### src/rtl/sha2_msg_schedule.sv
// SHA-2 message-schedule generator: loads a 16-word block, then streams W[0..ROUNDS-1] from a sliding window.
// Optional build macro SHA2_WSCHED_CHKSUM_EN adds a CHKSUM output (XOR of all emitted words since START).
module sha2_msg_schedule #(
    parameter  int WORD_W = 32,
    parameter  int ROUNDS = 64,
    localparam int IDX_W  = $clog2(ROUNDS)
) (
    input  logic              CLK,
    input  logic              RST_N,
    input  logic              START,
    input  logic              ABORT,
    input  logic              IN_VALID,
    output logic              IN_READY,
    input  logic [WORD_W-1:0] IN_DATA,
    output logic              OUT_VALID,
    input  logic              OUT_READY,
    output logic [WORD_W-1:0] OUT_DATA,
    output logic [IDX_W-1:0]  OUT_IDX,
    output logic              BUSY,
    output logic              DONE
`ifdef SHA2_WSCHED_CHKSUM_EN
    ,
    output logic [WORD_W-1:0] CHKSUM
`endif
);

    generate
        if (WORD_W != 32 && WORD_W != 64) begin : g_bad_word_w
            $error("sha2_msg_schedule: WORD_W must be 32 or 64");
        end
    endgenerate

    localparam int S0_A = (WORD_W == 32) ? 7  : 1;
    localparam int S0_B = (WORD_W == 32) ? 18 : 8;
    localparam int S0_C = (WORD_W == 32) ? 3  : 7;
    localparam int S1_A = (WORD_W == 32) ? 17 : 19;
    localparam int S1_B = (WORD_W == 32) ? 19 : 61;
    localparam int S1_C = (WORD_W == 32) ? 10 : 6;

    localparam logic [IDX_W-1:0] LAST_LOAD_IDX  = IDX_W'(15);
    localparam logic [IDX_W-1:0] LAST_ROUND_IDX = IDX_W'(ROUNDS - 1);
    localparam logic [IDX_W-1:0] IDX_ONE        = IDX_W'(1);
    localparam logic [IDX_W-1:0] IDX_ZERO       = IDX_W'(0);
    localparam logic [WORD_W-1:0] WORD_ZERO     = {WORD_W{1'b0}};

    function automatic logic [WORD_W-1:0] rotr(input logic [WORD_W-1:0] x, input int n);
        return (x >> n) | (x << (WORD_W - n));
    endfunction

    function automatic logic [WORD_W-1:0] sig0(input logic [WORD_W-1:0] x);
        return rotr(x, S0_A) ^ rotr(x, S0_B) ^ (x >> S0_C);
    endfunction

    function automatic logic [WORD_W-1:0] sig1(input logic [WORD_W-1:0] x);
        return rotr(x, S1_A) ^ rotr(x, S1_B) ^ (x >> S1_C);
    endfunction

    typedef enum logic [1:0] {
        ST_IDLE = 2'd0,
        ST_LOAD = 2'd1,
        ST_EMIT = 2'd2
    } state_t;

    state_t            state_r;
    logic [WORD_W-1:0] win_r [16];
    logic [IDX_W-1:0]  count_r;
    logic              in_ready_r;
    logic              out_valid_r;
    logic              busy_r;
    logic              done_r;
    logic              in_hs_s;
    logic              out_hs_s;
    logic [WORD_W-1:0] w_next_s;

    assign in_hs_s  = IN_VALID & in_ready_r;
    assign out_hs_s = out_valid_r & OUT_READY;
    // win_r[0] is W[t]; the new tail word is W[t+16] = s1(W[t+14]) + W[t+9] + s0(W[t+1]) + W[t]
    assign w_next_s = sig1(win_r[14]) + win_r[9] + sig0(win_r[1]) + win_r[0];

    assign IN_READY  = in_ready_r;
    assign OUT_VALID = out_valid_r;
    assign OUT_DATA  = win_r[0];
    assign OUT_IDX   = count_r;
    assign BUSY      = busy_r;
    assign DONE      = done_r;

    // Control FSM, input capture and window shift; ABORT overrides everything else
    always_ff @(posedge CLK or negedge RST_N) begin
        if (!RST_N) begin
            state_r     <= ST_IDLE;
            count_r     <= IDX_ZERO;
            in_ready_r  <= 1'b0;
            out_valid_r <= 1'b0;
            busy_r      <= 1'b0;
            done_r      <= 1'b0;
            for (int i = 0; i < 16; i++) begin
                win_r[i] <= WORD_ZERO;
            end
        end else if (ABORT) begin
            state_r     <= ST_IDLE;
            count_r     <= IDX_ZERO;
            in_ready_r  <= 1'b0;
            out_valid_r <= 1'b0;
            busy_r      <= 1'b0;
            done_r      <= 1'b0;
            for (int i = 0; i < 16; i++) begin
                win_r[i] <= WORD_ZERO;
            end
        end else begin
            done_r <= 1'b0;
            case (state_r)
                ST_IDLE: begin
                    if (START) begin
                        state_r    <= ST_LOAD;
                        count_r    <= IDX_ZERO;
                        in_ready_r <= 1'b1;
                        busy_r     <= 1'b1;
                    end else begin
                        state_r <= ST_IDLE;
                    end
                end
                ST_LOAD: begin
                    if (in_hs_s) begin
                        win_r[count_r[3:0]] <= IN_DATA;
                        if (count_r == LAST_LOAD_IDX) begin
                            state_r     <= ST_EMIT;
                            count_r     <= IDX_ZERO;
                            in_ready_r  <= 1'b0;
                            out_valid_r <= 1'b1;
                        end else begin
                            count_r <= count_r + IDX_ONE;
                        end
                    end else begin
                        state_r <= ST_LOAD;
                    end
                end
                ST_EMIT: begin
                    if (out_hs_s) begin
                        for (int i = 0; i < 15; i++) begin
                            win_r[i] <= win_r[i+1];
                        end
                        win_r[15] <= w_next_s;
                        if (count_r == LAST_ROUND_IDX) begin
                            state_r     <= ST_IDLE;
                            count_r     <= IDX_ZERO;
                            out_valid_r <= 1'b0;
                            busy_r      <= 1'b0;
                            done_r      <= 1'b1;
                        end else begin
                            count_r <= count_r + IDX_ONE;
                        end
                    end else begin
                        state_r <= ST_EMIT;
                    end
                end
                default: begin
                    state_r     <= ST_IDLE;
                    count_r     <= IDX_ZERO;
                    in_ready_r  <= 1'b0;
                    out_valid_r <= 1'b0;
                    busy_r      <= 1'b0;
                end
            endcase
        end
    end

`ifdef SHA2_WSCHED_CHKSUM_EN
    logic [WORD_W-1:0] chksum_r;

    // Running XOR of handshaken output words, restarted by an accepted START
    always_ff @(posedge CLK or negedge RST_N) begin
        if (!RST_N) begin
            chksum_r <= WORD_ZERO;
        end else if (ABORT) begin
            chksum_r <= WORD_ZERO;
        end else if (state_r == ST_IDLE && START) begin
            chksum_r <= WORD_ZERO;
        end else if (out_hs_s) begin
            chksum_r <= chksum_r ^ win_r[0];
        end else begin
            chksum_r <= chksum_r;
        end
    end

    assign CHKSUM = chksum_r;
`else
    // This build carries no checksum state.
`endif

endmodule

### config.mk
export PLATFORM = asap7
export DESIGN_NAME = sha2_msg_schedule
export DESIGN_NICKNAME = d
export VERILOG_FILES = /design/src/rtl/sha2_msg_schedule.sv
export SDC_FILE = /design/constraint.sdc
export NUM_CORES = 1
export LEC_CHECK = 0
export BUFFER_PORTS_ARGS = -buffer_cell BUFx2_ASAP7_75t_R
export CAP_MARGIN = 30
export CORE_ASPECT_RATIO = 1.75
export CORE_UTILIZATION = 45
export CORNER = BC
export CTS_BUF_LIST = BUFx4_ASAP7_75t_R BUFx8_ASAP7_75t_R BUFx16f_ASAP7_75t_R
export DETAILED_ROUTE_END_ITERATION = 10
export PLACE_DENSITY_LB_ADDON = 0.12
export SLEW_MARGIN = 10
export SYNTH_ARGS = -nofsm -noshare
export SYNTH_HDL_FRONTEND = slang
export SYNTH_SLANG_ARGS = --single-unit
### constraint.sdc
# times in ps, capacitances in fF
create_clock -name CLK -period 550 [get_ports CLK]
set_clock_uncertainty 20 [all_clocks]
set_input_delay 165 -clock CLK [delete_from_list [all_inputs] [get_ports CLK]]
set_output_delay 165 -clock CLK [all_outputs]
set_load 0.5 [all_outputs]
* Word-level counts from Yosys, hierarchy flattened *
Index checks and enable logic that the tools add are counted.

word-level totals
  register bits after elaboration = 524
  input bits = 38
  output and inout port bits = 42

operators by class
  add/sub/neg operators = 4
  $lt $le $gt $ge = 2
  equality and inequality tests = 14
  muxes and demuxes = 38
  bitwise gates (word level) = 11
  reduce and logical (&&, ||, !) cells = 9

operator list
  cell                                                                    number
  512-bit 2-to-1 mux                                                      3
  512-bit one-hot mux with 2 select lines                                 1
  512-bit bitwise mux                                                     1
  32-bit demux with 4-bit select                                          1
  32-bit adder                                                            3
  32-bit bitwise XOR                                                      2
  6-bit 2-to-1 mux                                                        6
  32-bit 2-to-1 mux                                                       1
  13-bit by 32-bit OR with 32-bit output                                  1
  14-bit by 32-bit OR with 32-bit output                                  1
  15-bit by 32-bit OR with 32-bit output                                  1
  25-bit by 32-bit OR with 32-bit output                                  1
  32-bit by 22-bit bitwise XOR with 32-bit output                         1
  32-bit by 29-bit bitwise XOR with 32-bit output                         1
  6-bit one-hot mux with 3 select lines                                   1
  1-bit 2-to-1 mux                                                        15
  3-bit inequality test (second input constant)                           5
  2-bit 2-to-1 mux                                                        5
  1-bit one-hot mux with 3 select lines                                   3
  4-bit inequality test (second input constant)                           2
  4-bit AND reduction                                                     2
  6-bit by 1-bit adder with 6-bit output (second input constant)          1
  6-bit by 4-bit equality test with 1-bit output (second input constant)  1
  6-bit equality test (second input constant)                             1
  14 further kinds                                                        18

* Longest topological paths before layout *
Gate-level depths: netlist (run 1).

  word-level depth = 9
  gate-level depth with buffers = 15
  depth with buffers taken out = 15

* Worst setup path after synthesis (run 1) *
Ideal clock, no wire load.

  path type = register to register
  start = reg win_r[61] (netlist bit)
  end = reg win_r[20] (netlist bit)
  arrival time = 414.2 ps
  setup slack = 101.1 ps
  stages on the path, launching flop included = 13
  buffers on the path = 0
  period minus slack after synthesis = 448.9 ps
  path through = DFFASRHQNx1 -> XOR2x2 -> XNOR2x2 -> FAx1 -> FAx1 -> AND2x2 -> AO221x1 -> OA211x2 -> OR3x1 -> OA21x2 -> XOR2x2 -> OA211x2 -> AO21x1

between the ends
  cells in the longest elaborated chain, start to end = 9

ends and longest elaborated chain
  item                                                                                                     RTL line  text
  from (decl)                                                                                              65        logic [WORD_W-1:0] win_r [16];
  from (signal, indexed assignment)                                                                        140       win_r[i] <= win_r[i+1];
  13-bit by 32-bit OR with 32-bit output / 15-bit by 32-bit OR with 32-bit output (equally long branches)  47        return (x >> n) | (x << (WORD_W - n));
  32-bit bitwise XOR                                                                                       55        return rotr(x, S1_A) ^ rotr(x, S1_B) ^ (x >> S1_C);
  32-bit by 22-bit bitwise XOR with 32-bit output (*)                                                      55
  32-bit adder (*) (3 in a row)                                                                            78        assign w_next_s = sig1(win_r[14]) + win_r[9] + sig0(win_r[1]) + win_r[0];
  512-bit 2-to-1 mux (*)                                                                                   138       if (out_hs_s) begin
  512-bit one-hot mux with 2 select lines (*)                                                              111       case (state_r)
  512-bit 2-to-1 mux (*)                                                                                   99        end else if (ABORT) begin

Every way passes the cells marked *; elsewhere a longest branch is shown, timed or not. The select of a mux whose other input is x is not followed.
A chain may end at the register's enable or synchronous reset.

* Final worst setup path (run 1) *
  start = reg win_r[51] (netlist bit)
  end = reg win_r[29] (netlist bit)

Same word-level chain as after synthesis.

==> metrics.md, run 1 <==
| Metric | Value |
|---|---|
| Row cnt | 158 |
| Hold Path Origin | win_r[4]$_DFFE_PN0P_ |
| Initial DRC count | 997 |
| Hold slack | 18.4 ps |
| Detailed Routing Iterations Pass 1 | 7 |
| Crit-path cells | XNOR2x2 -> XNOR2x2 -> FAx1 -> INVx1 -> FAx1 -> INVx1 -> FAx1 -> MAJx2 -> MAJx2 -> AO21x1 -> OA211x2 -> NOR2x1 -> OA21x2 -> AND4x1 -> OR4x1 |
| Grt total ovfl | 0 |
| Cell variety after synth | 46 |
| Cells taking the most area after synthesis | DFFASRHQNx1 42%, OA211x2 9.4%, AOI21x1 9.1%, OR2x2 6.7%, XNOR2x2 4.0% |
| Total CTS buffers | 26 |
| CTS max path bufs | 3 |
| WS Path Type | reg2reg |
| HP Class | reg2reg |
| Unrepaired setup endpoints after global routing | false |
| RR Endpoint | win_r[29]$_DFFE_PN0P_ |
| Worst Hold Path EP | win_r[4]$_DFFE_PN0P_ |
| Max-cap violations | 0 |
| CTS sink count | 524 |
| Routed vias/inst | 8.48 |
| Htree depth | 1 |
| Post-CTS Setup Repair Bufs | 0 |
| FF-to-FF setup slack | 51 ps |
| CP arrival | 528 ps |
| GRT Total Usage | 12.6% |
| Cell Pwr Density | 19100 nW/um2 |
| DP Area | 496 um2 |
| Max Clk Rate | 2000 MHz |
| Clk pin slew, worst setup/hold paths | 15 ps |
| Mapped Cells | 3106 |
| Hpwl dp | 9.58 mm |
| Post-DRT Antenna Nets | 0 |
| Final Max Tran Viols | 0 |
| Core footprint | 1040 um2 |
| Mean Syn Cell Area | 0.152 um2 |
| Finished Cell Area | 508 um2 |
| Die area | 1190 um2 |
| First-pass GRT wire length | 18.6 mm |
| Worst slew pin tran | 266 ps |
| Final min period | 499 ps |
| Yosys reg bits | 524 |
| Slew Limit Headroom | 16.8% |
| Register area share after synthesis | 42.0% |
| Share of post-route cells with drive strength above 1 | 40.0% |
| Period utilisation layout | 90.7% |
| TritonCTS clock tree | done |
| CP max FO | 5 |
| Fill count | 5130 |
| Worst r2r src | win_r[51]$_DFFE_PN0P_ |
| Crit path capture type | flop |
| I/O Pins | 80 |
| GPL Wtd Cong | 0.702 |
| Vias in the first global route | 28593 |
| Outcome | completed |
| Slowest-stage cell, CP | DFFASRHQNx1 |
| Cells on Worst Hold Path | 1 |
| CP startpoint | win_r[51]$_DFFE_PN0P_ |
| Post-synth top area share | 42.0% |
| # diodes | 0 |
| Clock latency on the worst-skew pair | 67 ps |
| Top_reg_cell synth | DFFASRHQNx1 |
| WL final | 12.8 mm |
| Final hold vios | 0 |
| Largest area contributor in the netlist | DFFASRHQNx1 |
| TNS Setup | 0 ps |
| Setup WS post-layout | 51.1 ps |
| CTS root buf | BUFx16f |
| Area delta synth->final | 7.40% |
| Post-synth ARST share | 100% |
| Post-Place Setup Slack | 63.4 ps |
| Port buffer count | 79 |
| Worst IR Drop VDD | 12300 uV |
| DIE WIDTH | 26.5 um |
| Initial Util | 45.3% |
| Yosys warns | 1 |
| Die height | 44.9 um |
| Slowest cell delay on critical path | 63 ps |
| Final setup viols | 0 |
| Pleak | 256 nW |
| Req. time, crit path | 579 ps |
| Largest net degree at the start of global routing | 120 |
| DR WL/cell | 3.32 um |
| CP startpoint kind | flop |
| CP most frequent cell | FAx1 |
| Cell Area, Synth | 473 um2 |
| R2R cell count | 15 |
| Nets | 3611 |
| Via count | 32607 |
| PostCTS Resize Cnt | 0 |
| CTS Hold Bufs | 0 |
| DRC viols | 0 |
-- area by class of cell --
cell class                 instances  area [um2]  area share, %
inverter                         142        6.23           1.22
timing repair buffer             177        16.7           3.28
multi-input combinational       2116         244           47.9
clock inverter                    12        1.08          0.212
clock buffer                      35        9.84           1.94
tie                              524        22.9           4.51
sequential                       524         199           39.1
tap                              316        9.21           1.81
-- cells by family (layout without fill, tap and decap cells) --
| kind of cell | after synthesis | in the layout | synth area share, % |
|---|---|---|---|
| DFF | 524 | 524 | 42.0 |
| and+or+nand+nor | 671 | 671 | 12.6 |
| AOI/OAI and AO/OA | 1184 | 1184 | 29.5 |
| adders and majority gates | 82 | 82 | 3.23 |
| xor gates and xnor gates | 179 | 179 | 6.08 |
| buffers and inverters | 465 | 366 | 6.54 |
| other | 1 | 524 | 0.00924 |
-- Yosys cell counts (2+ instances only) --
| library cell | n |
|---|---|
| AND2x2 | 58 |
| AND3x1 | 20 |
| AND4x1 | 10 |
| AND4x2 | 2 |
| AO211x2 | 5 |
| AO21x1 | 94 |
| AO221x1 | 14 |
| AO22x1 | 4 |
| AO31x2 | 4 |
| AO32x1 | 3 |
| AOI211x1 | 6 |
| AOI21x1 | 370 |
| AOI221x1 | 7 |
| AOI22x1 | 3 |
| BUFx2 | 253 |
| BUFx3 | 67 |
| BUFx6f | 3 |
| DFFASRHQNx1 | 524 |
| FAx1 | 62 |
| INVx1 | 141 |
| MAJx2 | 20 |
| NAND2x1 | 178 |
| NAND2x2 | 11 |
| NOR2x1 | 11 |
| OA211x2 | 381 |
| OA21x2 | 151 |
| OA22x2 | 2 |
| OA31x2 | 2 |
| OAI21x1 | 9 |
| OAI22x1 | 127 |
| OR2x2 | 365 |
| OR3x1 | 10 |
| XNOR2x1 | 2 |
| XNOR2x2 | 117 |
| XOR2x2 | 59 |
-- registers in the layout (all words and copies together) (netlist names) --
name,count
OUT_IDX,6
DONE,1
state_r,2
BUSY,1
OUT_DATA,32
win_r,480
IN_READY,1
OUT_VALID,1
-- per-stage QoR --
stage | instances | utilization (%) | power [mW]
3_5_place_dp | 3796 | 47.6 | 8.61
4_1_cts | 3843 | 48.6 | 9.63
6_report | 3846 | 48.7 | 9.69
3_3_place_gp | 3792 | 47.5 | 8.57
5_1_grt | 3846 | 48.7 | 9.91
2_1_floorplan | 3629 | - | 7.69
-- worst max-delay path by stage --
stage | slack, ps | endpoint | cells after the start
after detailed placement | 63 | win_r[30]$_DFFE_PN0P_ | 13
after CTS | 55 | win_r[29]$_DFFE_PN0P_ | 15
after global routing | 40 | win_r[29]$_DFFE_PN0P_ | 15
after global placement | 58 | win_r[461]$_DFFE_PN0P_ | 8
after floorplan | 101 | win_r[20]$_DFFE_PN0P_ | 12
final | 51 | win_r[29]$_DFFE_PN0P_ | 15
-- cells in the final DEF (no fill, tap or decap), types with 117 or more instances in the layout --
cell / synthesis / routed
XNOR2x2: 117 / 117
OA21x2: 151 / 151
AOI21x1: 370 / 370
OR2x2: 365 / 365
TIEHIx1: 1 / 524
DFFASRHQNx1: 524 / 524
OA211x2: 381 / 381
INVx1: 141 / 141
OAI22x1: 127 / 127
NAND2x1: 178 / 178
-- worst max-delay path: cells and delay by family (launching register included) --
family	cells	cell delay (ps)
flops	1	63
buf+inv	2	36
compound gates	3	82
fa+ha+maj	5	160
simple gates	3	55
xor+xnor	2	57
-- where the power goes --
| group | total [mW] | internal, mW | leakage (nW) | switching, mW |
|---|---|---|---|---|
| combinational | 6.61 | 3.40 | 185 | 3.21 |
| sequential | 2.05 | 1.66 | 60.6 | 0.392 |
| clock | 1.03 | 0.513 | 10.4 | 0.517 |
| total | 9.69 | 5.57 | 256 | 4.12 |
-- layer usage --
metal,up-vias,GRT usage [%],wire length (um)
M1,10879,-,-
M2,19547,27.5,4370
M4,231,1.19,851
M5,4,4.39,660
M7,-,0.307,36
M6,4,0,0
M3,1942,28.1,6850
Note: power is estimated with default switching activity, not from simulation.
==> run 2, diff against run 1 <==
--- a/config.mk
+++ b/config.mk
@@ -8,11 +8,12 @@
 export BUFFER_PORTS_ARGS = -buffer_cell BUFx2_ASAP7_75t_R
 export CAP_MARGIN = 30
 export CORE_ASPECT_RATIO = 1.75
-export CORE_UTILIZATION = 45
+export CORE_UTILIZATION = 35
 export CORNER = BC
 export CTS_BUF_LIST = BUFx4_ASAP7_75t_R BUFx8_ASAP7_75t_R BUFx16f_ASAP7_75t_R
+export CTS_CLUSTER_SIZE = 12
 export DETAILED_ROUTE_END_ITERATION = 10
-export PLACE_DENSITY_LB_ADDON = 0.12
+export PLACE_DENSITY_LB_ADDON = 0.3
 export SLEW_MARGIN = 10
 export SYNTH_ARGS = -nofsm -noshare
 export SYNTH_HDL_FRONTEND = slang
==> metrics.md, run 2 (synthesis results as in run 1) <==
| Metric | Value |
|---|---|
| Clock latency on the worst-skew pair | 69 ps |
| Initial DRC count | 908 |
| CTS max path bufs | 3 |
| CTS sink count | 524 |
| TNS Setup | 0 ps |
| Unrepaired setup endpoints after global routing | false |
| Core footprint | 1340 um2 |
| WL final | 13.1 mm |
| Initial Util | 35.3% |
| Total CTS buffers | 49 |
| Levels on crit path | 13 |
| DR WL/cell | 3.27 um |
| CP top delay family | XOR/XNOR gates |
| First-pass GRT wire length | 18.7 mm |
| DP Area | 502 um2 |
| Period utilisation layout | 93.8% |
| Finished Layout Cells | 3993 |
| M3 routed WL | 7.35 mm |
| CTS root buf | BUFx16f |
| Share of post-route cells with drive strength above 1 | 40.3% |
| WS Path Type | reg2reg |
| Nets | 3644 |
| Htree depth | 2 |
| Register name with the most flops | win_r |
| DR WL M4 | 746 um |
| PostCTS Resize Cnt | 0 |
| Post-Place Setup Slack | 48.3 ps |
| CP startpoint kind | flop |
| Post-DRT Antenna Nets | 0 |
| HP Class | reg2reg |
| Outcome | finished with violations |
| Number of flip-flops in the largest register | 480 |
| Clk pin slew, worst setup/hold paths | 10 ps |
| Worst IR Drop VDD | 10000 uV |
| Die height | 50.6 um |
| Row cnt | 179 |
| Largest net degree at the start of global routing | 111 |
| Final Max Tran Viols | 31 |
| Buf+Inv Stages, Crit Path | 1 |
| CP arrival | 548 ps |
| CTS Hold Bufs | 0 |
| Req. time, crit path | 582 ps |
| TritonCTS clock tree | done |
| Pleak | 264 nW |
| Setup WS post-layout | 34.2 ps |
| Vias in the first global route | 28076 |
| Slowest-stage cell, CP | FAx1 |
| Slowest cell delay on critical path | 86 ps |
| Port buffer count | 79 |
| DRC viols | 0 |
| Max-cap violations | 0 |
| DIE WIDTH | 29.8 um |
| Worst slew pin tran | 345 ps |
| Finished Cell Area | 519 um2 |
| Detailed Routing Iterations Pass 1 | 4 |
| Max Clk Rate | 1940 MHz |
| R2R cell count | 13 |
| Total power | 9.96 mW |
| Cell Pwr Density | 19200 nW/um2 |
| Final setup viols | 0 |
| DRT M2 WL | 4.34 mm |
| Layout Utilization | 38.7% |
| Via count | 32649 |
| Final min period | 516 ps |
| GRT Total Usage | 10.2% |
| Slew Limit Headroom | -7.70% |
| Grt total ovfl | 0 |
| Hold slack | 17.8 ps |
| Crit-path cells | XNOR2x2 -> XNOR2x2 -> FAx1 -> INVx1 -> FAx1 -> XOR2x2 -> AND4x2 -> AND2x2 -> AO221x2 -> AO211x2 -> XOR2x2 -> OA211x2 -> AO21x2 |
| Cells on Worst Hold Path | 1 |
| Hpwl dp | 9.68 mm |
| Failing checks | slew limit |
| Routed vias/inst | 8.18 |
| Most frequent cells in the layout | 524 x DFFASRHQNx1, 524 x TIEHIx1, 381 x OA211x2, 370 x AOI21x1, 365 x OR2x2 |
| Post-CTS Setup Repair Bufs | 0 |
| Placed Cells | 3938 |
| Die area | 1510 um2 |
| I/O Pins | 80 |
| Area delta synth->final | 9.60% |
| Crit path capture type | flop |
| GPL Wtd Cong | 0.612 |
| # diodes | 0 |
| CP max FO | 6 |
| Final hold vios | 0 |
[run 2: power breakdown]
group / leakage, nW / switching (mW) / internal (mW)
registers: 60.6 / 0.405 / 1.67
clock network: 16.3 / 0.578 / 0.814
logic: 187 / 3.10 / 3.39
total: 264 / 4.08 / 5.87
[run 2: path summary, 6_finish.rpt]
kind                       slack, ps                      to                   from
setup / recovery                  34   win_r[22]$_DFFE_PN0P_  win_r[58]$_DFFE_PN0P_
hold / removal                    18    win_r[4]$_DFFE_PN0P_   win_r[4]$_DFFE_PN0P_
setup reg to reg                  34   win_r[22]$_DFFE_PN0P_  win_r[58]$_DFFE_PN0P_
hold reg to reg                   18    win_r[4]$_DFFE_PN0P_   win_r[4]$_DFFE_PN0P_
max in group asynchronous        279   win_r[93]$_DFFE_PN0P_                  RST_N
min in group asynchronous         76  win_r[388]$_DFFE_PN0P_                  RST_N
[run 2: per-layer routing]
layer	up-vias	share of wire, %	track usage [%]
M4	225	5.7	1.22
M1	10927	-	-
M3	1730	56	24.0
M7	-	0.12	0.109
M2	19763	33	20.3
M6	2	0	0
M5	2	4.7	3.35
[run 2: layout make-up]
class / count / area, um2
Multi-Input combinational cell: 2116 / 244
Sequential cell: 524 / 199
Clock inverter: 3 / 0.365
Tap cell: 448 / 13.1
Clock buffer: 49 / 15.7
Timing Repair Buffer: 187 / 18.1
Fill cell: 6378 / 823
Inverter: 142 / 6.23
Tie cell: 524 / 22.9
==> run 3, diff against run 2 <==
==> constraint.sdc (replaced) <==
# times in ps, capacitances in fF
create_clock -name CLK -period 420 [get_ports CLK]
set_clock_uncertainty 20 [all_clocks]
set_input_delay 126 -clock CLK [delete_from_list [all_inputs] [get_ports CLK]]
set_output_delay 126 -clock CLK [all_outputs]
set_load 0.5 [all_outputs]
==> metrics.md, run 3 (synthesis results as in run 1) <==
| Metric | Value |
|---|---|
| CP max FO | 3 |
| Total CTS buffers | 49 |
| Hold slack | 18.1 ps |
| GPL Wtd Cong | 0.624 |
| Final min period | 449 ps |
| CTS root buf | BUFx16f |
| WS Path Type | reg2reg |
| Vias in the first global route | 29395 |
| Port buffer count | 79 |
| DR WL/cell | 3.18 um |
| DRC viols | 0 |
| CP startpoint kind | flop |
| Slowest cell delay on critical path | 42 ps |
| WL final | 13.3 mm |
| TritonCTS clock tree | done |
| Grt total ovfl | 0 |
| Core footprint | 1340 um2 |
| Share of post-route cells with drive strength above 1 | 43.6% |
| Max-cap violations | 0 |
| CP most frequent cell | FAx1 |
| Setup WS post-layout | -29.0 ps |
| Final Max Tran Viols | 0 |
| Htree depth | 2 |
| Cell Pwr Density | 27800 nW/um2 |
| Max Clk Rate | 2230 MHz |
| Pleak | 281 nW |
| Nets | 3841 |
| GRT Total Usage | 10.4% |
| P_sw | 5.78 mW |
| Die area | 1510 um2 |
| Register name with the most flops | win_r |
| Most frequent cells in the layout | 524 x DFFASRHQNx1, 524 x TIEHIx1, 381 x OA211x2, 370 x AOI21x1, 365 x OR2x2 |
| Die height | 50.6 um |
| Via count | 33175 |
| Worst slew pin tran | 176 ps |
| Sequential power share | 17.5% |
| Power share of the combinational group | 70.2% |
| Unrepaired setup endpoints after global routing | true |
| Period utilisation layout | 107% |
| CTS max path bufs | 3 |
| Clk pin slew, worst setup/hold paths | 10 ps |
| HP Class | reg2reg |
| Proportion of power drawn by the clock network | 12.3% |
| Initial Util | 35.3% |
| Hpwl dp | 10.2 mm |
| CTS sink count | 524 |
| Total internal power | 9.18 mW |
| Failing checks | setup timing |
| DIE WIDTH | 29.8 um |
| CP arrival | 480 ps |
| Routed vias/inst | 7.92 |
| # diodes | 0 |
| Row cnt | 179 |
| Req. time, crit path | 451 ps |
| Outcome | finished with violations |
| Clock latency on the worst-skew pair | 73 ps |
| Area delta synth->final | 13.7% |
| Crit-path cells | BUFx3 -> XNOR2x2 -> XNOR2x2 -> FAx1 -> INVx1 -> FAx1 -> BUFx3 -> NAND2x2 -> FAx1 -> MAJx2 -> MAJx2 -> AO211x2 -> AO211x2 -> OA211x2 -> XOR2x2 -> OA211x2 -> AO21x1 |
| Worst IR Drop VDD | 12800 uV |
| Detailed Routing Iterations Pass 1 | 5 |
| Final hold vios | 0 |
| First-pass GRT wire length | 19.2 mm |
| Layout Utilization | 40.1% |
| Slowest-stage cell, CP | DFFASRHQNx1 |
| Post-DRT Antenna Nets | 0 |
| Initial DRC count | 802 |
| Number of flip-flops in the largest register | 480 |
| Sw frac | 38.6% |
| Final setup viols | 23 |
| Slew Limit Headroom | 45.2% |
| I/O Pins | 80 |
| Crit path capture type | flop |
| Largest net degree at the start of global routing | 73 |
[run 3: per-stage QoR]
step / cell area [um2] / std cells / setup slack (ps) / setup TNS (ps) / power [mW]
2_1_floorplan: 496 / 3629 / -22.4 / -203 / 10.1
3_3_place_gp: 517 / 4102 / -29.1 / -469 / 12.6
3_5_place_dp: 518 / 4109 / -32.0 / -519 / 12.7
4_1_cts: 537 / 4182 / -26.7 / -379 / 14.8
5_1_grt: 538 / 4190 / -35.4 / -638 / 15.3
6_report: 538 / 4190 / -29.0 / -433 / 15.0
[run 3: worst paths after layout]
kind                                  startpoint                     end  slack (ps)  cells after the start
hold / removal              win_r[0]$_DFFE_PN0P_    win_r[0]$_DFFE_PN0P_          18                      1
setup reg to reg           win_r[52]$_DFFE_PN0P_   win_r[23]$_DFFE_PN0P_         -29                     17
min in group asynchronous                  RST_N  win_r[260]$_DFFE_PN0P_          40                      1
hold reg to reg             win_r[0]$_DFFE_PN0P_    win_r[0]$_DFFE_PN0P_          18                      1
setup / recovery           win_r[52]$_DFFE_PN0P_   win_r[23]$_DFFE_PN0P_         -29                     17
max in group asynchronous                  RST_N   win_r[88]$_DFFE_PN0P_         183                      3
[run 3: per-layer routing]
layer	track usage, %	routed length, um
M4	1.28	744
M2	20.0	4220
M3	24.5	7490
M7	0	0
M5	4.61	889
M6	0	0
[run 3: power by group through the flow]
stage          clock [mW]  combinational [mW]  sequential (mW)
2_1_floorplan           0                7.55             2.55
3_3_place_gp            0                10.0             2.64
3_5_place_dp            0                10.1             2.64
4_1_cts              1.86                10.4             2.61
5_1_grt              1.92                10.8             2.64
6_report             1.84                10.5             2.62
[run 3: worst max-delay path: cells and delay by family, from the launching register on]
| family | cells | cell delay (ps) |
|---|---|---|
| AOI/OAI and AO/OA | 5 | 101 |
| xor gates and xnor gates | 3 | 76 |
| adders and majority gates | 5 | 130 |
| buffers and inverters | 3 | 50 |
| DFF | 1 | 42 |
| and+or+nand+nor | 1 | 9 |
[run 3: area by class of cell]
class,instances,area [um2]
fillers,6429,803
multi-input cells,2116,244
flip-flops and latches,524,199
repair buffers,384,36.6
tie cells,524,22.9
clock buffers,49,15.7
well taps,448,13.1
inverters,142,6.23
clock inverters,3,1.01
[run 3: what timing repair did]
action	CTS	global route
endpoints found under the setup margin	24	24
setup buffers	21	8
hold buffers	0	0
cloned	0	0
pin swaps	44	21
gates resized for setup	7	2
